This design was run with a modified .lib file in place of the original IHP SG13G2 PDK's. Gate delays, capacitances and power were changed (see the excerpt below), so these are not the results of the original IHP SG13G2. The PDK's .lef, .gds and wire RC files are unchanged.

### src/rtl/dlf_gearshift.sv
// rtl/dlf_gearshift.sv - bang-bang PLL loop filter with gear-shift acquisition controller
// Optional loss-of-lock re-acquisition is built when DLF_LOSS_OF_LOCK_EN is defined.
module dlf_gearshift #(
    parameter int ACC_WIDTH          = 10,
    parameter int GAIN_WIDTH         = 8,
    parameter int NUM_DITHERING_BITS = 5,
    parameter int NUM_GEARS          = 4,
    parameter int GEAR_CYCLES        = 64,
    parameter int LOL_RUN            = 16,
    localparam int GW = (NUM_GEARS > 1) ? $clog2(NUM_GEARS) : 1
) (
    input  logic                          clock,
    input  logic                          reset,
    input  logic                          enable,
    input  logic                          updn,
    input  logic                          relock,
    input  logic [GAIN_WIDTH-1:0]         ki,
    input  logic [GAIN_WIDTH-1:0]         kp,
    output logic                          overflow,
    output logic                          underflow,
    output logic [NUM_DITHERING_BITS-1:0] ditherWidth,
    output logic [GW-1:0]                 gear,
    output logic                          locked
);
    localparam int DW = $clog2(GEAR_CYCLES);

    if (GAIN_WIDTH > ACC_WIDTH - 1) begin : g_bad_gain
        $error("GAIN_WIDTH must not exceed ACC_WIDTH-1");
    end
    if (NUM_DITHERING_BITS > ACC_WIDTH) begin : g_bad_dither
        $error("NUM_DITHERING_BITS must not exceed ACC_WIDTH");
    end
    if (NUM_GEARS < 2 || NUM_GEARS > 8) begin : g_bad_gears
        $error("NUM_GEARS must be in 2..8");
    end
    if (GEAR_CYCLES < 2 || LOL_RUN < 2) begin : g_bad_counts
        $error("GEAR_CYCLES and LOL_RUN must be at least 2");
    end

    typedef enum logic {S_ACQ, S_TRACK} state_t;

    state_t                  state_q, state_d;
    logic [ACC_WIDTH-1:0]    acc_q, acc_d;
    logic                    prev_q, prev_d;
    logic [GW-1:0]           gear_q, gear_d;
    logic [DW-1:0]           dwell_q, dwell_d;
    logic                    overflow_q, overflow_d;
    logic                    underflow_q, underflow_d;
    logic                    restart;
    logic [GAIN_WIDTH-1:0]   ki_eff, kp_eff;
    logic [ACC_WIDTH+1:0]    mag, sum;

    // Integral gain drops 4x per gear, proportional 2x per gear.
    assign ki_eff = ki >> {gear_q, 1'b0};
    assign kp_eff = kp >> gear_q;
    assign mag    = (ACC_WIDTH+2)'(ki_eff)
                  + ((updn != prev_q) ? (ACC_WIDTH+2)'(kp_eff) : '0);
    // Two's-complement sum: bit ACC+1 is the sign, bit ACC marks an upward wrap.
    assign sum    = {2'b00, acc_q} + (updn ? (~mag + 1'b1) : mag);

`ifdef DLF_LOSS_OF_LOCK_EN
    localparam int RW = $clog2(LOL_RUN + 1);
    logic [RW-1:0] run_q, run_d;
`endif

    always_comb begin
        acc_d       = acc_q;
        prev_d      = prev_q;
        gear_d      = gear_q;
        state_d     = state_q;
        dwell_d     = dwell_q;
        overflow_d  = 1'b0;
        underflow_d = 1'b0;
        restart     = relock;
`ifdef DLF_LOSS_OF_LOCK_EN
        run_d       = run_q;
`endif
        if (enable) begin
            acc_d       = sum[ACC_WIDTH-1:0];
            underflow_d = sum[ACC_WIDTH+1];
            overflow_d  = ~sum[ACC_WIDTH+1] & sum[ACC_WIDTH];
            prev_d      = updn;
`ifdef DLF_LOSS_OF_LOCK_EN
            if (updn != prev_q) begin
                run_d = RW'(1);
            end else if (run_q != RW'(LOL_RUN)) begin
                run_d = run_q + 1'b1;
            end
            if (state_q == S_TRACK && run_d == RW'(LOL_RUN)) begin
                restart = 1'b1;
            end
`endif
            if (state_q == S_ACQ) begin
                if (dwell_q == DW'(GEAR_CYCLES - 1)) begin
                    dwell_d = '0;
                    gear_d  = gear_q + 1'b1;
                    if (gear_d == GW'(NUM_GEARS - 1)) begin
                        state_d = S_TRACK;
                    end
                end else begin
                    dwell_d = dwell_q + 1'b1;
                end
            end
        end
        // Restart overrides any dwell terminal count; acc and prev keep filtering.
        if (restart) begin
            gear_d  = '0;
            dwell_d = '0;
            state_d = S_ACQ;
`ifdef DLF_LOSS_OF_LOCK_EN
            run_d   = '0;
`endif
        end
    end

    always_ff @(posedge clock or negedge reset) begin
        if (!reset) begin
            state_q     <= S_ACQ;
            acc_q       <= '0;
            prev_q      <= 1'b0;
            gear_q      <= '0;
            dwell_q     <= '0;
            overflow_q  <= 1'b0;
            underflow_q <= 1'b0;
`ifdef DLF_LOSS_OF_LOCK_EN
            run_q       <= '0;
`endif
        end else begin
            state_q     <= state_d;
            acc_q       <= acc_d;
            prev_q      <= prev_d;
            gear_q      <= gear_d;
            dwell_q     <= dwell_d;
            overflow_q  <= overflow_d;
            underflow_q <= underflow_d;
`ifdef DLF_LOSS_OF_LOCK_EN
            run_q       <= run_d;
`endif
        end
    end

    assign overflow    = overflow_q;
    assign underflow   = underflow_q;
    assign ditherWidth = acc_q[ACC_WIDTH-1 -: NUM_DITHERING_BITS];
    assign gear        = gear_q;
    assign locked      = (state_q == S_TRACK);

endmodule

### config.mk
export PLATFORM = ihp-sg13g2
export DESIGN_NAME = dlf_gearshift
export DESIGN_NICKNAME = d
export VERILOG_FILES = /design/src/rtl/dlf_gearshift.sv
export SDC_FILE = /design/constraint.sdc
export NUM_CORES = 1
export LEC_CHECK = 0
export BUFFER_PORTS_ARGS = -buffer_cell sg13g2_buf_4
export CAP_MARGIN = 5
export CORE_UTILIZATION = 35
export DETAILED_ROUTE_END_ITERATION = 6
export LIB_FILES = /design/modified/sg13g2_stdcell_typ_1p20V_25C.lib
export REMOVE_ABC_BUFFERS = 1
export SYNTH_ARGS = -nofsm -noshare
export SYNTH_HDL_FRONTEND = slang
export SYNTH_SLANG_ARGS = --single-unit
### constraint.sdc
create_clock -name clock -period 2.4 [get_ports clock]
set_clock_uncertainty 0.1 [all_clocks]
set_input_delay 0 -clock clock [delete_from_list [all_inputs] [get_ports clock]]
set_output_delay 0 -clock clock [all_outputs]
set_load 0.005 [all_outputs]
### ihp-sg13g2_excerpts/config.mk
# From ihp-sg13g2/config.mk (excerpt)
# A value set with ?= is a default, which the design's own settings replace.
export DONT_USE_CELLS += \
sg13g2_lgcp_1 \
sg13g2_sighold \
sg13g2_slgcp_1 \
sg13g2_dfrbp_2
export IO_PLACER_V ?= Metal2
export IO_PLACER_H ?= Metal3
export CORE_MARGIN ?= 17.5
export PLACE_DENSITY ?= 0.65
export MIN_ROUTING_LAYER    ?= Metal2
export MAX_ROUTING_LAYER    ?= Metal5
### ihp-sg13g2_excerpts/tech.lef
# From ihp-sg13g2/lef/sg13g2_tech.lef (excerpt)
LAYER Metal2
  TYPE ROUTING ;
  DIRECTION VERTICAL ;
  PITCH 0.48 ;
  WIDTH 0.20 ;
END Metal2
LAYER Metal3
  TYPE ROUTING ;
  DIRECTION HORIZONTAL ;
  PITCH 0.42 ;
  WIDTH 0.20 ;
END Metal3
LAYER Metal4
  TYPE ROUTING ;
  DIRECTION VERTICAL ;
  PITCH 0.48 ;
  WIDTH 0.20 ;
END Metal4
LAYER Metal5
  TYPE ROUTING ;
  DIRECTION HORIZONTAL ;
  PITCH 0.42 ;
  WIDTH 0.20 ;
END Metal5
# From ihp-sg13g2/lef/sg13g2_stdcell.lef (excerpt)
SITE CoreSite
  CLASS CORE ;
  SIZE 0.48 BY 3.78 ;
END CoreSite
### ihp-sg13g2_excerpts/setRC.tcl
# From ihp-sg13g2/setRC.tcl (excerpt)
# Resistance in kohm and capacitance in pF, per um of wire. Final timing uses extracted values instead.
set_layer_rc -layer Metal2 -resistance 2.53519E-03 -capacitance 1.69121E-04
set_layer_rc -layer Metal3 -resistance 1.54329E-03 -capacitance 1.82832E-04
set_layer_rc -layer Metal4 -resistance 6.31424E-04 -capacitance 1.66454E-04
set_layer_rc -layer Metal5 -resistance 6.84051E-04 -capacitance 8.57431E-05
set_wire_rc -signal -resistance 2.07259E-03 -capacitance 1.73072E-04
set_wire_rc -clock -resistance 2.48603E-03 -capacitance 1.44812E-04
### ihp-sg13g2_excerpts/modified/cells.lib
/* modified .lib: these are not the original PDK's values */
/* Excerpt of the modified library that the flow read. It holds, for a selection of cell families,
   the type with the most instances after synthesis of run 1. Some cells of the worst setup path
   after layout of run 1 are included. Some of that path's arcs have their delay table, with only
   the index points near the path's slews and loads. Where several tables fit an arc's edges, the
   slowest sets its delay; tables that set no delay on this path are left out. Further tables are
   examples, with their first few index points only. Everything else is left out. */
/* /design/modified/sg13g2_stdcell_typ_1p20V_25C.lib (modified) */
library (sg13g2_stdcell_typ_1p20V_25C) {
  delay_model : table_lookup;
  capacitive_load_unit (1,pf);
  leakage_power_unit : "1pW";
  time_unit : "1ns";
  voltage_unit : "1V";
  nom_voltage : 1.2;
  power_lut_template (POWER_7x7ds1) {
    variable_1 : input_transition_time;
    variable_2 : total_output_net_capacitance;
  }
  lu_table_template (TIMING_DELAY_7x7ds1) {
    variable_1 : input_net_transition;
    variable_2 : total_output_net_capacitance;
  }
  power_lut_template (passive_POWER_7x1ds1) {
    variable_1 : input_transition_time;
  }
  cell (sg13g2_a21oi_1) {
    area : 9.072;
    cell_leakage_power : 165.992;
    pin (Y) {
      direction : "output";
      function : "!((A1*A2)+B1)";
      max_capacitance : 0.3;
    }
    pin (A1) {
      direction : "input";
      capacitance : 0.00289336;
    }
    pin (A2) {
      direction : "input";
      capacitance : 0.00292751;
    }
    pin (B1) {
      direction : "input";
      capacitance : 0.00276316;
    }
  }
  cell (sg13g2_a22oi_1) {
    area : 10.8486;
    pin (Y) {
      direction : "output";
      function : "!((A1*A2)+(B1*B2))";
      max_capacitance : 0.3;
      timing () {
        related_pin : "A1";
        timing_sense : negative_unate;
        timing_type : combinational;
        when : "(A2 * B1)";
        cell_rise (TIMING_DELAY_7x7ds1) {
          index_1 ("0.0186, 0.0966");
          index_2 ("0.001, 0.0234");
          values ( \
            "0.0659719, 0.226371", \
            "0.100074, 0.267004" \
          );
        }
      }
    }
    pin (A1) {
      direction : "input";
      capacitance : 0.00297947;
    }
    pin (A2) {
      direction : "input";
      capacitance : 0.00297186;
    }
    pin (B1) {
      direction : "input";
      capacitance : 0.00291636;
    }
    pin (B2) {
      direction : "input";
      capacitance : 0.00289477;
    }
  }
  cell (sg13g2_and2_1) {
    area : 9.072;
    cell_leakage_power : 178.893;
    pin (X) {
      direction : "output";
      function : "(A*B)";
      max_capacitance : 0.3;
    }
    pin (A) {
      direction : "input";
      capacitance : 0.00325448;
    }
    pin (B) {
      direction : "input";
      capacitance : 0.00324623;
    }
  }
  cell (sg13g2_and4_1) {
    area : 14.5152;
    pin (X) {
      direction : "output";
      function : "(A*B*C*D)";
      max_capacitance : 0.3;
      timing () {
        related_pin : "B";
        timing_sense : positive_unate;
        timing_type : combinational;
        cell_fall (TIMING_DELAY_7x7ds1) {
          index_1 ("0.0186, 0.0966, 0.174");
          index_2 ("0.001, 0.0234");
          values ( \
            "0.0566021, 0.103897", \
            "0.0873554, 0.135488", \
            "0.107791, 0.15732" \
          );
        }
      }
    }
    pin (A) {
      direction : "input";
      capacitance : 0.00303331;
    }
    pin (B) {
      direction : "input";
      capacitance : 0.00319461;
    }
    pin (C) {
      direction : "input";
      capacitance : 0.00318872;
    }
    pin (D) {
      direction : "input";
      capacitance : 0.00319891;
    }
  }
  cell (sg13g2_buf_1) {
    area : 7.2576;
    cell_leakage_power : 87.1504;
    pin (X) {
      direction : "output";
      function : "A";
      max_capacitance : 0.3;
      timing () {
        related_pin : "A";
        timing_sense : positive_unate;
        timing_type : combinational;
        cell_fall (TIMING_DELAY_7x7ds1) {
          index_1 ("0.0186, 0.0966, 0.174, 0.3294");
          index_2 ("0.001, 0.0234");
          values ( \
            "0.0484824, 0.0992597", \
            "0.0786428, 0.130765", \
            "0.0969873, 0.150387", \
            "0.122107, 0.179022" \
          );
        }
      }
    }
    pin (A) {
      direction : "input";
      capacitance : 0.00230866;
    }
  }
  cell (sg13g2_dfrbpq_1) {
    area : 48.9888;
    cell_leakage_power : 398.202;
    pin (Q) {
      direction : "output";
      function : "IQ";
      max_capacitance : 0.3;
    }
    pin (CLK) {
      direction : "input";
      capacitance : 0.00268659;
      internal_power () {
        rise_power (passive_POWER_7x1ds1) {
          index_1 ("0.0186, 0.0966, 0.174");
          values ( \
            "0.0108259, 0.0104473, 0.0104732" \
          );
        }
      }
    }
    pin (D) {
      direction : "input";
      capacitance : 0.00137703;
    }
    pin (RESET_B) {
      direction : "input";
      capacitance : 0.00493406;
    }
    ff (IQ,IQN) {
      clear : "RESET_B'";
      clocked_on : "CLK";
      next_state : "D";
    }
  }
  cell (sg13g2_dfrbpq_2) {
    area : 50.8032;
    pin (Q) {
      direction : "output";
      function : "IQ";
      max_capacitance : 0.6;
      timing () {
        related_pin : "CLK";
        timing_sense : non_unate;
        timing_type : rising_edge;
        cell_rise (TIMING_DELAY_7x7ds1) {
          index_1 ("0.0186, 0.0966");
          index_2 ("0.001, 0.0468");
          values ( \
            "0.140682, 0.200966", \
            "0.172224, 0.232499" \
          );
        }
      }
    }
    pin (CLK) {
      direction : "input";
      capacitance : 0.00269569;
    }
    pin (D) {
      direction : "input";
      capacitance : 0.00138058;
    }
    pin (RESET_B) {
      direction : "input";
      capacitance : 0.0049768;
    }
    ff (IQ,IQN) {
      clear : "RESET_B'";
      clocked_on : "CLK";
      next_state : "D";
    }
  }
  cell (sg13g2_inv_1) {
    area : 5.4432;
    cell_leakage_power : 73.0837;
    pin (Y) {
      direction : "output";
      function : "!(A)";
      max_capacitance : 0.3;
      timing () {
        related_pin : "A";
        timing_sense : negative_unate;
        timing_type : combinational;
        cell_rise (TIMING_DELAY_7x7ds1) {
          index_1 ("0.0186, 0.0966");
          index_2 ("0.001, 0.0234");
          values ( \
            "0.0213873, 0.0882928", \
            "0.0414267, 0.132474" \
          );
        }
      }
    }
    pin (A) {
      direction : "input";
      capacitance : 0.00272408;
    }
  }
  cell (sg13g2_mux2_1) {
    area : 18.144;
    cell_leakage_power : 270.973;
    pin (X) {
      direction : "output";
      function : "(!S*A0)+(S*A1)";
      max_capacitance : 0.3;
      timing () {
        related_pin : "S";
        timing_sense : negative_unate;
        timing_type : combinational;
        when : "(A0 * !A1)";
        cell_fall (TIMING_DELAY_7x7ds1) {
          index_1 ("0.0186, 0.0966, 0.174");
          index_2 ("0.001, 0.0234, 0.039");
          values ( \
            "0.127518, 0.188309, 0.221546", \
            "0.158233, 0.218957, 0.252306", \
            "0.177805, 0.238421, 0.271907" \
          );
        }
      }
    }
    pin (A0) {
      direction : "input";
      capacitance : 0.0025303;
    }
    pin (A1) {
      direction : "input";
      capacitance : 0.002625;
    }
    pin (S) {
      direction : "input";
      capacitance : 0.00459578;
    }
  }
  cell (sg13g2_nand2_1) {
    area : 7.2576;
    cell_leakage_power : 82.8705;
    pin (Y) {
      direction : "output";
      function : "!(A*B)";
      max_capacitance : 0.3;
      internal_power () {
        related_pin : "B";
        rise_power (POWER_7x7ds1) {
          index_1 ("0.0186, 0.0966, 0.174");
          index_2 ("0.001, 0.0234");
          values ( \
            "0.00186061, 0.00200133", \
            "0.0017151, 0.00187149", \
            "0.00182606, 0.00181267" \
          );
        }
      }
    }
    pin (A) {
      direction : "input";
      capacitance : 0.00285707;
    }
    pin (B) {
      direction : "input";
      capacitance : 0.00294834;
    }
  }
  cell (sg13g2_nand2_2) {
    area : 10.8864;
    pin (Y) {
      direction : "output";
      function : "!(A*B)";
      max_capacitance : 0.6;
      timing () {
        related_pin : "B";
        timing_sense : negative_unate;
        timing_type : combinational;
        cell_rise (TIMING_DELAY_7x7ds1) {
          index_1 ("0.0186, 0.0966, 0.174");
          index_2 ("0.001, 0.0468");
          values ( \
            "0.0219053, 0.080389", \
            "0.0434077, 0.118819", \
            "0.0544675, 0.149561" \
          );
        }
      }
    }
    pin (A) {
      direction : "input";
      capacitance : 0.0055357;
    }
    pin (B) {
      direction : "input";
      capacitance : 0.005656;
    }
  }
  cell (sg13g2_nor2_1) {
    area : 7.2576;
    cell_leakage_power : 87.0697;
    pin (Y) {
      direction : "output";
      function : "!(A+B)";
      max_capacitance : 0.3;
    }
    pin (A) {
      direction : "input";
      capacitance : 0.00322312;
    }
    pin (B) {
      direction : "input";
      capacitance : 0.0030942;
    }
  }
  cell (sg13g2_nor3_1) {
    area : 9.072;
    pin (Y) {
      direction : "output";
      function : "!(A+B+C)";
      max_capacitance : 0.3;
      timing () {
        related_pin : "A";
        timing_sense : negative_unate;
        timing_type : combinational;
        cell_rise (TIMING_DELAY_7x7ds1) {
          index_1 ("0.0186, 0.0966");
          index_2 ("0.001, 0.0234");
          values ( \
            "0.0882816, 0.316942", \
            "0.117691, 0.348432" \
          );
        }
      }
    }
    pin (A) {
      direction : "input";
      capacitance : 0.00319164;
    }
    pin (B) {
      direction : "input";
      capacitance : 0.0032036;
    }
    pin (C) {
      direction : "input";
      capacitance : 0.00307269;
    }
  }
  cell (sg13g2_o21ai_1) {
    area : 9.072;
    cell_leakage_power : 112.71;
    pin (Y) {
      direction : "output";
      function : "!((A1+A2)*B1)";
      max_capacitance : 0.3;
      timing () {
        related_pin : "A1";
        timing_sense : negative_unate;
        timing_type : combinational;
        cell_rise (TIMING_DELAY_7x7ds1) {
          index_1 ("0.0186, 0.0966");
          index_2 ("0.001, 0.0234, 0.039");
          values ( \
            "0.0521364, 0.174429, 0.258168", \
            "0.0743717, 0.199705, 0.283664" \
          );
        }
      }
    }
    pin (A1) {
      direction : "input";
      capacitance : 0.00343898;
    }
    pin (A2) {
      direction : "input";
      capacitance : 0.00340741;
    }
    pin (B1) {
      direction : "input";
      capacitance : 0.00327382;
    }
  }
  cell (sg13g2_or2_1) {
    area : 9.072;
    cell_leakage_power : 166.598;
    pin (X) {
      direction : "output";
      function : "(A+B)";
      max_capacitance : 0.3;
    }
    pin (A) {
      direction : "input";
      capacitance : 0.00328344;
    }
    pin (B) {
      direction : "input";
      capacitance : 0.00305517;
    }
  }
  cell (sg13g2_or4_2) {
    area : 16.3296;
    pin (X) {
      direction : "output";
      function : "(A+B+C+D)";
      max_capacitance : 0.6;
      timing () {
        related_pin : "B";
        timing_sense : positive_unate;
        timing_type : combinational;
        cell_fall (TIMING_DELAY_7x7ds1) {
          index_1 ("0.0186, 0.0966, 0.174");
          index_2 ("0.001, 0.0468, 0.078");
          values ( \
            "0.185914, 0.272364, 0.309452", \
            "0.207671, 0.294066, 0.330993", \
            "0.224821, 0.311458, 0.348695" \
          );
        }
      }
    }
    pin (A) {
      direction : "input";
      capacitance : 0.00341533;
    }
    pin (B) {
      direction : "input";
      capacitance : 0.00331852;
    }
    pin (C) {
      direction : "input";
      capacitance : 0.00327646;
    }
    pin (D) {
      direction : "input";
      capacitance : 0.00316282;
    }
  }
  cell (sg13g2_xnor2_1) {
    area : 14.5152;
    cell_leakage_power : 220.087;
    pin (Y) {
      direction : "output";
      function : "!(A^B)";
      max_capacitance : 0.3;
      timing () {
        related_pin : "B";
        timing_sense : positive_unate;
        timing_type : combinational;
        when : "A";
        cell_rise (TIMING_DELAY_7x7ds1) {
          index_1 ("0.0186, 0.0966");
          index_2 ("0.001, 0.0234");
          values ( \
            "0.0496925, 0.0984741", \
            "0.0732416, 0.123123" \
          );
        }
      }
      internal_power () {
        related_pin : "B";
        rise_power (POWER_7x7ds1) {
          index_1 ("0.0186, 0.0966, 0.174");
          index_2 ("0.001, 0.0234");
          values ( \
            "0.00596599, 0.0059412", \
            "0.0057131, 0.00583134", \
            "0.00571729, 0.0058418" \
          );
        }
      }
    }
    pin (A) {
      direction : "input";
      capacitance : 0.00646506;
    }
    pin (B) {
      direction : "input";
      capacitance : 0.00585156;
    }
  }
}
(results with the modified .lib)
Word-level counts from Yosys, hierarchy flattened
Index checks and enable logic that the tools add are counted.
Operators by class
  add/subtract/negate cells: 5
  equality and inequality tests: 4
  shift operators: 2
  mux-type cells: 17
  bitwise logic cells: 3
  reductions and logical operators: 4
Operators with widths (number)
  $mux W6: 4
  $add A10 B12 Y12: 1
  $add A12 B1 Y12 const B: 1
  $mux W12: 1
  $not A9 Y12: 1
  $add A8 B8 Y9: 1
  $mux W2: 4
  $mux W8: 1
  $shr A8 B2 Y8: 1
  $shr A8 B3 Y8: 1
  $mux W1: 7
  $add A6 B1 Y6 const B: 1
  $eq A6 B6 Y1 const B: 1
  $reduce_bool A2 Y1: 2
  $reduce_and A3 Y1: 1
  $add A2 B1 Y2 const B: 1
  $eq A2 B2 Y1 const B: 1
  $ne A2 B2 Y1 const B: 1
  $reduce_and A2 Y1: 1
  $and A1 B1 Y1: 1
  $ne A1 B1 Y1: 1
  $not A1 Y1: 1
Word-level totals
  flip-flop bits (word level): 22
  bits of input ports: 21
  output and inout port bits: 10
  logic and storage cells: 42

Longest topological paths before layout
Gate-level depths: netlist of run 1.
  depth after elaboration: 10
  depth in mapped cells: 19
  mapped depth without buffers: 15

Worst setup path before layout of run 1
Ideal clock, no wire load.
  path type: reg-to-reg
  start: register gear_q[0] (netlist: gear[0])
  end: register acc_q[9]
  library setup time: 0.100 ns
  data arrival time: 2.310 ns
  data required time: 2.200 ns
  slack: -0.110 ns
  stages on the path, launching flop included: 18
  buffers on the path: 2
  clock period less this slack: 2.510 ns
  path through: dfrbpq_1 -> buf_8 -> mux2_1 -> mux2_1 -> buf_2 -> nor3_1 -> a21oi_1 -> a22oi_1 -> mux2_1 -> nand4_1 -> a21o_2 -> a22oi_1 -> and4_1 -> or4_2 -> a21oi_2 -> a21oi_2 -> mux2_1 -> xnor2_1
On the way
  cells in the longest elaborated chain, start to end: 7
  elaborated cells on any way between the ends: 8
RTL lines
  start: declaration: line 45  | logic [GW-1:0] gear_q, gear_d;
  start signal: assignment: line 132  | gear_q <= gear_d;
  $shr A8 B2 Y8: line 55  | assign kp_eff = kp >> gear_q;
  $mux W8: line 57  | + ((updn != prev_q) ? (ACC_WIDTH+2)'(kp_eff) : '0);
  $add A8 B8 Y9 (*): line 57
  $not A9 Y12: line 59  | assign sum = {2'b00, acc_q} + (updn ? (~mag + 1'b1) : mag);
  $add A12 B1 Y12: line 59
  $mux W12 (*): line 59
  $add A10 B12 Y12 (*): line 59
  end signal: assignment: line 119  | acc_q <= '0;
  end signal: assignment: line 130  | acc_q <= acc_d;
  end: declaration: line 43  | logic [ACC_WIDTH-1:0] acc_q, acc_d;
Every way passes the cells marked *; elsewhere a longest branch is shown, timed or not.
A chain may end at the register's enable or synchronous reset.

Worst setup path in the final report of run 1
Same ends and word-level chain as after synthesis.

Cells and area after synthesis of run 1, for the excerpt's cell types
Cells by type
  nand2_1: number 37, area of all instances 268.5 µm²
  xnor2_1: number 31, area of all instances 450.0 µm²
  dfrbpq_1: number 22, area of all instances 1077.8 µm²
  nor2_1: number 20, area of all instances 145.2 µm²
  a21oi_1: number 16, area of all instances 145.2 µm²
  o21ai_1: number 16, area of all instances 145.2 µm²
  and2_1: number 14, area of all instances 127.0 µm²
  mux2_1: number 12, area of all instances 217.7 µm²
  buf_1: number 12, area of all instances 87.1 µm²
  inv_1: number 11, area of all instances 59.9 µm²
  a22oi_1: number 7, area of all instances 75.9 µm²
  or2_1: number 6, area of all instances 54.4 µm²
  and4_1: number 5, area of all instances 72.6 µm²
  nor3_1: number 5, area of all instances 45.4 µm²
  or4_2: number 1, area of all instances 16.3 µm²
  nand2_2: number 1, area of all instances 10.9 µm²
  types not in the excerpt (19): number 88, area of all instances 1230.2 µm²
  all cells: number 304, area of all instances 4229.1 µm²

Worst setup path after layout of run 1, arc by arc
Extracted parasitics: loads include the wires, and delays are computed at the effective capacitance, not at the whole load.
Start of the path
  path type: reg-to-reg
  clock arrival at the launching flip-flop: 0.1796 ns
Arc by arc
  dfrbpq_2: arc CLK -> Q, transitions rise -> rise, wire delay to the input 0.0000 ns, input slew 0.0480 ns, output load 0.0139 pF, arc delay 0.1695 ns, arrival at the output 0.3490 ns
  buf_8: arc A -> X, transitions rise -> rise, wire delay to the input 0.0001 ns, input slew 0.0349 ns, output load 0.0563 pF, arc delay 0.0780 ns, arrival at the output 0.4271 ns
  buf_2: arc A -> X, transitions rise -> rise, wire delay to the input 0.0012 ns, input slew 0.0372 ns, output load 0.0161 pF, arc delay 0.0811 ns, arrival at the output 0.5094 ns
  mux2_1: arc S -> X, transitions rise -> fall, wire delay to the input 0.0001 ns, input slew 0.0400 ns, output load 0.0037 pF, arc delay 0.1433 ns, arrival at the output 0.6528 ns
  mux2_1: arc A0 -> X, transitions fall -> fall, wire delay to the input 0.0000 ns, input slew 0.0338 ns, output load 0.0094 pF, arc delay 0.1207 ns, arrival at the output 0.7736 ns
  nor3_1: arc A -> Y, transitions fall -> rise, wire delay to the input 0.0001 ns, input slew 0.0479 ns, output load 0.0077 pF, arc delay 0.1681 ns, arrival at the output 0.9418 ns
  a21oi_1: arc A1 -> Y, transitions rise -> fall, wire delay to the input 0.0001 ns, input slew 0.1599 ns, output load 0.0049 pF, arc delay 0.1281 ns, arrival at the output 1.0700 ns
  a22oi_1: arc A1 -> Y, transitions fall -> rise, wire delay to the input 0.0000 ns, input slew 0.0866 ns, output load 0.0042 pF, arc delay 0.1196 ns, arrival at the output 1.1897 ns
  buf_2: arc A -> X, transitions rise -> rise, wire delay to the input 0.0000 ns, input slew 0.0981 ns, output load 0.0186 pF, arc delay 0.1115 ns, arrival at the output 1.3012 ns
  nand4_1: arc A -> Y, transitions rise -> fall, wire delay to the input 0.0001 ns, input slew 0.0460 ns, output load 0.0067 pF, arc delay 0.1003 ns, arrival at the output 1.4017 ns
  buf_1: arc A -> X, transitions fall -> fall, wire delay to the input 0.0000 ns, input slew 0.1036 ns, output load 0.0071 pF, arc delay 0.0945 ns, arrival at the output 1.4962 ns
  nand2_2: arc B -> Y, transitions fall -> rise, wire delay to the input 0.0000 ns, input slew 0.0307 ns, output load 0.0066 pF, arc delay 0.0327 ns, arrival at the output 1.5290 ns
  xor2_1: arc B -> X, transitions rise -> rise, wire delay to the input 0.0000 ns, input slew 0.0374 ns, output load 0.0113 pF, arc delay 0.1034 ns, arrival at the output 1.6325 ns
  nand3_1: arc A -> Y, transitions rise -> fall, wire delay to the input 0.0001 ns, input slew 0.0861 ns, output load 0.0117 pF, arc delay 0.1207 ns, arrival at the output 1.7532 ns
  and4_1: arc B -> X, transitions fall -> fall, wire delay to the input 0.0001 ns, input slew 0.1091 ns, output load 0.0042 pF, arc delay 0.0975 ns, arrival at the output 1.8508 ns
  or4_2: arc B -> X, transitions fall -> fall, wire delay to the input 0.0000 ns, input slew 0.0226 ns, output load 0.0099 pF, arc delay 0.2039 ns, arrival at the output 2.0547 ns
  a21oi_2: arc A1 -> Y, transitions fall -> rise, wire delay to the input 0.0001 ns, input slew 0.0511 ns, output load 0.0102 pF, arc delay 0.0986 ns, arrival at the output 2.1534 ns
  a21oi_2: arc A2 -> Y, transitions rise -> fall, wire delay to the input 0.0001 ns, input slew 0.0811 ns, output load 0.0098 pF, arc delay 0.1017 ns, arrival at the output 2.2552 ns
  mux2_1: arc S -> X, transitions fall -> rise, wire delay to the input 0.0001 ns, input slew 0.0638 ns, output load 0.0065 pF, arc delay 0.1397 ns, arrival at the output 2.3949 ns
  xnor2_1: arc B -> Y, transitions rise -> rise, wire delay to the input 0.0000 ns, input slew 0.0403 ns, output load 0.0016 pF, arc delay 0.0576 ns, arrival at the output 2.4525 ns
At the end point
  data arrival time: 2.4525 ns
  data required time: 2.3729 ns
  slack: -0.0796 ns

(results with the modified .lib)
==> results of run 1 <==
critical path, stage by stage (launching register included):
cell and delay, ns:
dfrbpq_2 0.17, buf_8 0.08, buf_2 0.08, mux2_1 0.14, mux2_1 0.12, nor3_1 0.17, a21oi_1 0.13, a22oi_1 0.12
buf_2 0.11, nand4_1 0.10, buf_1 0.09, nand2_2 0.03, xor2_1 0.10, nand3_1 0.12, and4_1 0.10, or4_2 0.20
a21oi_2 0.10, a21oi_2 0.10, mux2_1 0.14, xnor2_1 0.06
layout by cell type, fill, tap and decap left out, types with 10 or more instances in the layout:
master and n:
nand3_1 15, nand2_1 36, a21oi_1 14, inv_1 13
and2_1 14, o21ai_1 16, buf_4 35, mux2_1 12
nor2_1 19, buf_1 65, xnor2_1 31, xor2_1 17
buf_2 14, nand4_1 10, dfrbpq_1 21
repair_timing:
action,4_1_cts,5_1_grt
setup buffers,15,6
pin swaps,18,16
gates resized for setup,8,5
setup endpoints to repair,4,5
hold endpoints to repair,17,0
hold buffers,3,0
cells by family after synthesis:
kind of cell	Yosys count	synth area share, %
compound gates	50	12.1
flops	22	25.5
simple gates	135	28.7
mux	18	10.6
buf+inv	31	6.69
xor+xnor	48	16.5
registers in the layout, indices dropped and copies added, names as in the netlist:
register   flops
acc_q         10
dwell_q        6
locked         1
overflow       1
prev_q         1
gear           2
underflow      1
path summary, 6_finish.rpt:
| check | endpoint | start | cells after the start |
|---|---|---|---|
| min reg2reg | acc_q[4] | acc_q[4] | 1 |
| max | acc_q[9] | gear[0] | 19 |
| min | prev_q | updn | 4 |
| max in group asynchronous | dwell_q[3] | reset | 3 |
| max reg2reg | acc_q[9] | gear[0] | 19 |
| min in group asynchronous | acc_q[7] | reset | 2 |
per-layer routing:
layer | track usage, % | part of all wire (%) | vias up
Metal5 | 0 | 0 | -
Metal4 | 0.0436 | 1.5 | 0
Metal3 | 8.55 | 44 | 31
Metal2 | 13.8 | 55 | 998
Metal1 | - | - | 1270
through the flow:
stage	hold WS (ns)	setup TNS (ns)	setup WS (ns)	cell area, um2	cells
finish	0.0571	-0.264	-0.0796	5260	405
detailed placement	0.0431	-0.277	-0.0882	4920	374
CTS	0.0387	-0.0944	-0.0366	5190	399
floorplan	-0.0487	-1.49	-0.409	4010	284
global placement	0.0380	-0.168	-0.0727	4920	374
global route	0.0819	-1.04	-0.250	5260	405
power groups by stage:
stage	logic [uW]	clock network, uW	registers [uW]
after floorplan	450	0	680
after global placement	650	0	692
after detailed placement	667	0	690
after CTS	694	160	690
after global routing	800	175	702
final	717	150	688
final cells by class:
cell class	count	area (um2)
Clock buffer	5	72.6
Clock inverter	2	10.9
Fill cell	732	6330
Inverter	11	59.9
Multi-Input combinational cell	251	2900
Sequential cell	22	1080
Timing Repair Buffer	114	1130
==> impl_metrics.py, run 1 <==
metrics = {
    "synth": {
        "yosysUniqueCellTypes": 35,
        "seq_area_frac_synth_pct": 25.5,
        "synth_ff_type": "dfrbpq_1",
        "yosysWarnings": 1,
        "yosys_register_bits": 22,
        "syn_inst": 304,
        "yosys.cell_count.top_type": "nand2_1",
        "netlist_area_um2": 4230,
        "synth.avg_cell_area_um2": 13.9,
        "yosys-top-cells-area": "dfrbpq_1 25%, xnor2_1 11%, nand2_1 6.3%",
        "yosysTopAreaCell": "dfrbpq_1",
        "yosys-top-cells-count": "37 x nand2_1, 31 x xnor2_1, 22 x dfrbpq_1",
        "yosysTopAreaCellShare_pct": 25.5,
    },
    "power_and_ir_drop": {
        "p_sw_uw": 505,
        "internal-power_uw": 1050,
        "switching_share_pct": 32.4,
        "vdd.ir_drop.worst_mv": 2.91,
        "p_per_area_nw_per_um2": 296,
        "power_leakage_uw": 0.466,
        "p_comb_share_pct": 46.1,
        "power_uw": 1560,
        "clkPwrFrac_pct": 9.7,
        "pwr-share-seq_pct": 44.3,
    },
    "sta": {
        "rsz0062_at_grt": "yes",
        "max_freq_mhz": 403,
        "worstMarginPinSlew_ns": 0.281,
        "setup_viol": 4,
        "min_period_over_period_pct": 103,
        "finalCriticalPeriod_ns": 2.48,
        "hold_viol": 0,
        "finalMaxSlewViolations": 0,
        "slew_headroom_pct": 88.8,
        "drv_fanout": 0,
        "fin_ws_ns": -0.0796,
    },
    "status": {
        "status": "complete, but fails checks",
        "violations": "negative setup slack",
    },
    "setup_path": {
        "critPathKind": "reg -> reg",
        "crit_path_start_kind": "register",
        "endpoint_kind": "register",
        "crit_fanout": 7,
        "ff2ff_setup_slack_ns": -0.08,
        "required_ns": 2.37,
        "worstPathArrival_ns": 2.45,
    },
    "cts": {
        "clk_latency_ns": 0.18,
        "cts-root-buf": "buf_4",
        "cts_buffers": 5,
        "htreeDepth": 2,
        "clkTransAtPathRegs_ns": 0.05,
        "cts_sinks": 22,
        "clockBufferDepth": 2,
        "cts_tree": "built",
    },
    "layout": {
        "diodes": 0,
        "utilization_pct": 45.4,
        "drive_above_1_share_pct": 15.8,
        "areaGrowthSynthToFinish_pct": 24.3,
        "nets": 426,
    },
    "drt": {
        "routed_via_density": 5.68,
        "dr.pass1.iters": 4,
        "drc": 0,
        "drtAntennaViolNets": 0,
        "wl_metal3_um": 3600,
        "wl_per_cell_um": 20.2,
        "first_iter_violations": 167,
        "drt-metal2-wl_um": 4470,
        "routed_wirelength_um": 8190,
        "num_vias": 2299,
        "wl_metal4_um": 119,
    },
    "die": {
        "die-area_um2": 21000,
        "start_util_pct": 36.5,
        "coreArea_um2": 11600,
        "die_width_um": 145,
        "row_count": 28,
        "taps": 0,
        "die_h_um": 145,
        "ios": 31,
    },
    "global_routing": {
        "grt_pass1_vias": 2391,
        "grt-ovfl-total": 0,
        "antenna_found_initial": 0,
        "grt_use_total_pct": 5.44,
        "grt_first_pass_wirelength_um": 13700,
        "grt_max_degree": 9,
    },
    "placement": {
        "place.port_buffers": 30,
        "place_congestion": 0.492,
        "dp_hpwl_um": 6490,
    },
    "flow_run": {
        "drv_cap": 0,
    },
    "worst_hold_path": {
        "hold_path_class": "in -> reg",
    },
}
(Power assumes the default switching activity.)
==> run 2: changes to the inputs <==
--- a/config.mk
+++ b/config.mk
@@ -9,6 +9,7 @@
 export CAP_MARGIN = 5
 export CORE_UTILIZATION = 35
 export DETAILED_ROUTE_END_ITERATION = 6
+export GPL_TIMING_DRIVEN = 0
 export LIB_FILES = /design/modified/sg13g2_stdcell_typ_1p20V_25C.lib
 export REMOVE_ABC_BUFFERS = 1
 export SYNTH_ARGS = -nofsm -noshare
(results with the modified .lib)
==> impl_metrics.py, run 2 (synthesized netlist as in run 1, its figures left out) <==
metrics = {
    "die": {
        "die_h_um": 145,
        "die_width_um": 145,
        "die-area_um2": 21000,
        "row_count": 28,
        "taps": 0,
        "start_util_pct": 36.5,
        "ios": 31,
        "coreArea_um2": 11600,
    },
    "sta": {
        "fin_ws_ns": -0.185,
        "drv_fanout": 0,
        "finalCriticalPeriod_ns": 2.59,
        "slew_headroom_pct": 90.2,
        "min_period_over_period_pct": 108,
        "finalMaxSlewViolations": 0,
        "rsz0062_at_grt": "yes",
        "hold_viol": 0,
        "setup_viol": 5,
        "max_freq_mhz": 387,
        "worstMarginPinSlew_ns": 0.244,
    },
    "global_routing": {
        "antenna_found_initial": 0,
        "grt_use_total_pct": 5.46,
        "grt_first_pass_wirelength_um": 13800,
        "grt_max_degree": 9,
        "grt_pass1_vias": 2287,
        "grt-ovfl-total": 0,
    },
    "cts": {
        "htreeDepth": 2,
        "cts_sinks": 22,
        "cts_buffers": 5,
        "clk_latency_ns": 0.18,
        "cts-root-buf": "buf_4",
        "clkTransAtPathRegs_ns": 0.04,
        "cts_tree": "built",
        "clockBufferDepth": 2,
    },
    "layout": {
        "largest_reg_flops": 10,
        "nets": 406,
        "areaGrowthSynthToFinish_pct": 22.4,
        "utilization_pct": 44.7,
        "layout_common_cells": "45 x buf_1, 39 x buf_4, 35 x nand2_1",
        "diodes": 0,
        "stdcell_count": 385,
        "mostFrequentLayoutCell": "buf_1",
        "largest-register": "acc_q",
        "drive_above_1_share_pct": 18.4,
    },
    "setup_path": {
        "ff2ff_setup_slack_ns": -0.19,
        "crit_path_start_kind": "register",
        "endpoint_kind": "register",
        "crit_chain": "buf_8, mux4_1, nor2_2, a21o_1, nand3_1, a22oi_1, buf_2, buf_1, nand3b_1, nand4_1, a21o_2, a22oi_1, and4_1, or4_2, a21oi_2, a21oi_2, mux2_1, xnor2_1",
        "regToRegStartpoint": "gear[0]",
        "cp_slowest_stage_delay_ns": 0.27,
        "critical_path.slowest_cell": "mux4_1",
        "required_ns": 2.38,
        "worstPathArrival_ns": 2.57,
        "r2r_cells": 18,
        "critPathKind": "reg -> reg",
        "regToRegEndpoint": "acc_q[9]",
        "crit_fanout": 8,
    },
    "drt": {
        "drtAntennaViolNets": 0,
        "drc": 0,
        "num_vias": 2304,
        "dr.pass1.iters": 4,
        "routed_via_density": 5.98,
        "first_iter_violations": 132,
        "routed_wirelength_um": 8340,
        "wl_per_cell_um": 21.7,
    },
    "power_and_ir_drop": {
        "power_leakage_uw": 0.474,
        "p_per_area_nw_per_um2": 300,
        "vdd.ir_drop.worst_mv": 4.45,
    },
    "placement": {
        "place_congestion": 0.482,
        "place_inst": 332,
        "place.port_buffers": 30,
        "dp_hpwl_um": 6110,
    },
    "flow_run": {
        "drv_cap": 0,
    },
    "worst_hold_path": {
        "hold_path_class": "in -> async",
    },
    "status": {
        "status": "complete, but fails checks",
        "violations": "negative setup slack",
    },
}
## run 2: worst max path at each step
stage,from,endpoint,cells past startpoint
after CTS,gear[0],acc_q[9],18
after floorplan,gear[0],acc_q[9],15
after global routing,gear[0],acc_q[9],19
after global placement,gear[0],acc_q[9],15
final,gear[0],acc_q[9],18
after detailed placement,gear[1],acc_q[9],17
## run 2: layout make-up
class / count / area (um2)
Clock inverter: 2 / 10.9
Inverter: 11 / 59.9
Multi-Input combinational cell: 251 / 2920
Sequential cell: 22 / 1080
Timing Repair Buffer: 94 / 1030
Clock buffer: 5 / 72.6
Fill cell: 727 / 6410
## run 2: what timing repair did
action / 4_1_cts / 5_1_grt
hold buffers: 2 / 0
setup buffers: 34 / 11
pin swaps: 18 / 17
gates resized for setup: 27 / 8
endpoints found under the setup margin: 8 / 7
endpoints found under the hold margin: 5 / 0
## run 2: power by group
part           switching [uW]  total [uW]  internal (uW)
registers                59.7         689            629
clock network            82.3         146           63.1
logic                     368         720            352
total                     510        1550           1040
## run 2: per-layer routing
layer | wire, um | vias up | part of all wire (%) | global-route usage, %
Metal4 | 207 | 2 | 2.5 | 0.109
Metal5 | 0 | - | 0 | 0
Metal3 | 3520 | 47 | 42 | 8.09
Metal2 | 4620 | 1020 | 55 | 14.5
Metal1 | - | 1235 | - | -
## run 2: per-stage QoR
stage / setup WS (ns) / setup TNS (ns) / cell area [um2] / total power, uW / hold slack, ns
global placement: -0.700 / -3.64 / 4440 / 1270 / 0.0615
floorplan: -0.409 / -1.49 / 4010 / 1130 / -0.0487
detailed placement: -0.695 / -3.55 / 4570 / 1290 / 0.0301
global route: -0.349 / -1.45 / 5180 / 1660 / 0.0940
CTS: -0.122 / -0.393 / 5050 / 1510 / 0.0806
finish: -0.185 / -0.656 / 5180 / 1550 / 0.0856
## run 2: critical path: cells and delay by family, from the launching register on
| kind | cells | cell delay (ns) |
|---|---|---|
| AO/OA/AOI/OAI | 6 | 0.79 |
| AND/OR/NAND/NOR | 6 | 0.63 |
| multiplexers | 2 | 0.44 |
| buffers and inverters | 3 | 0.28 |
| flip-flops | 1 | 0.18 |
| XOR/XNOR | 1 | 0.07 |
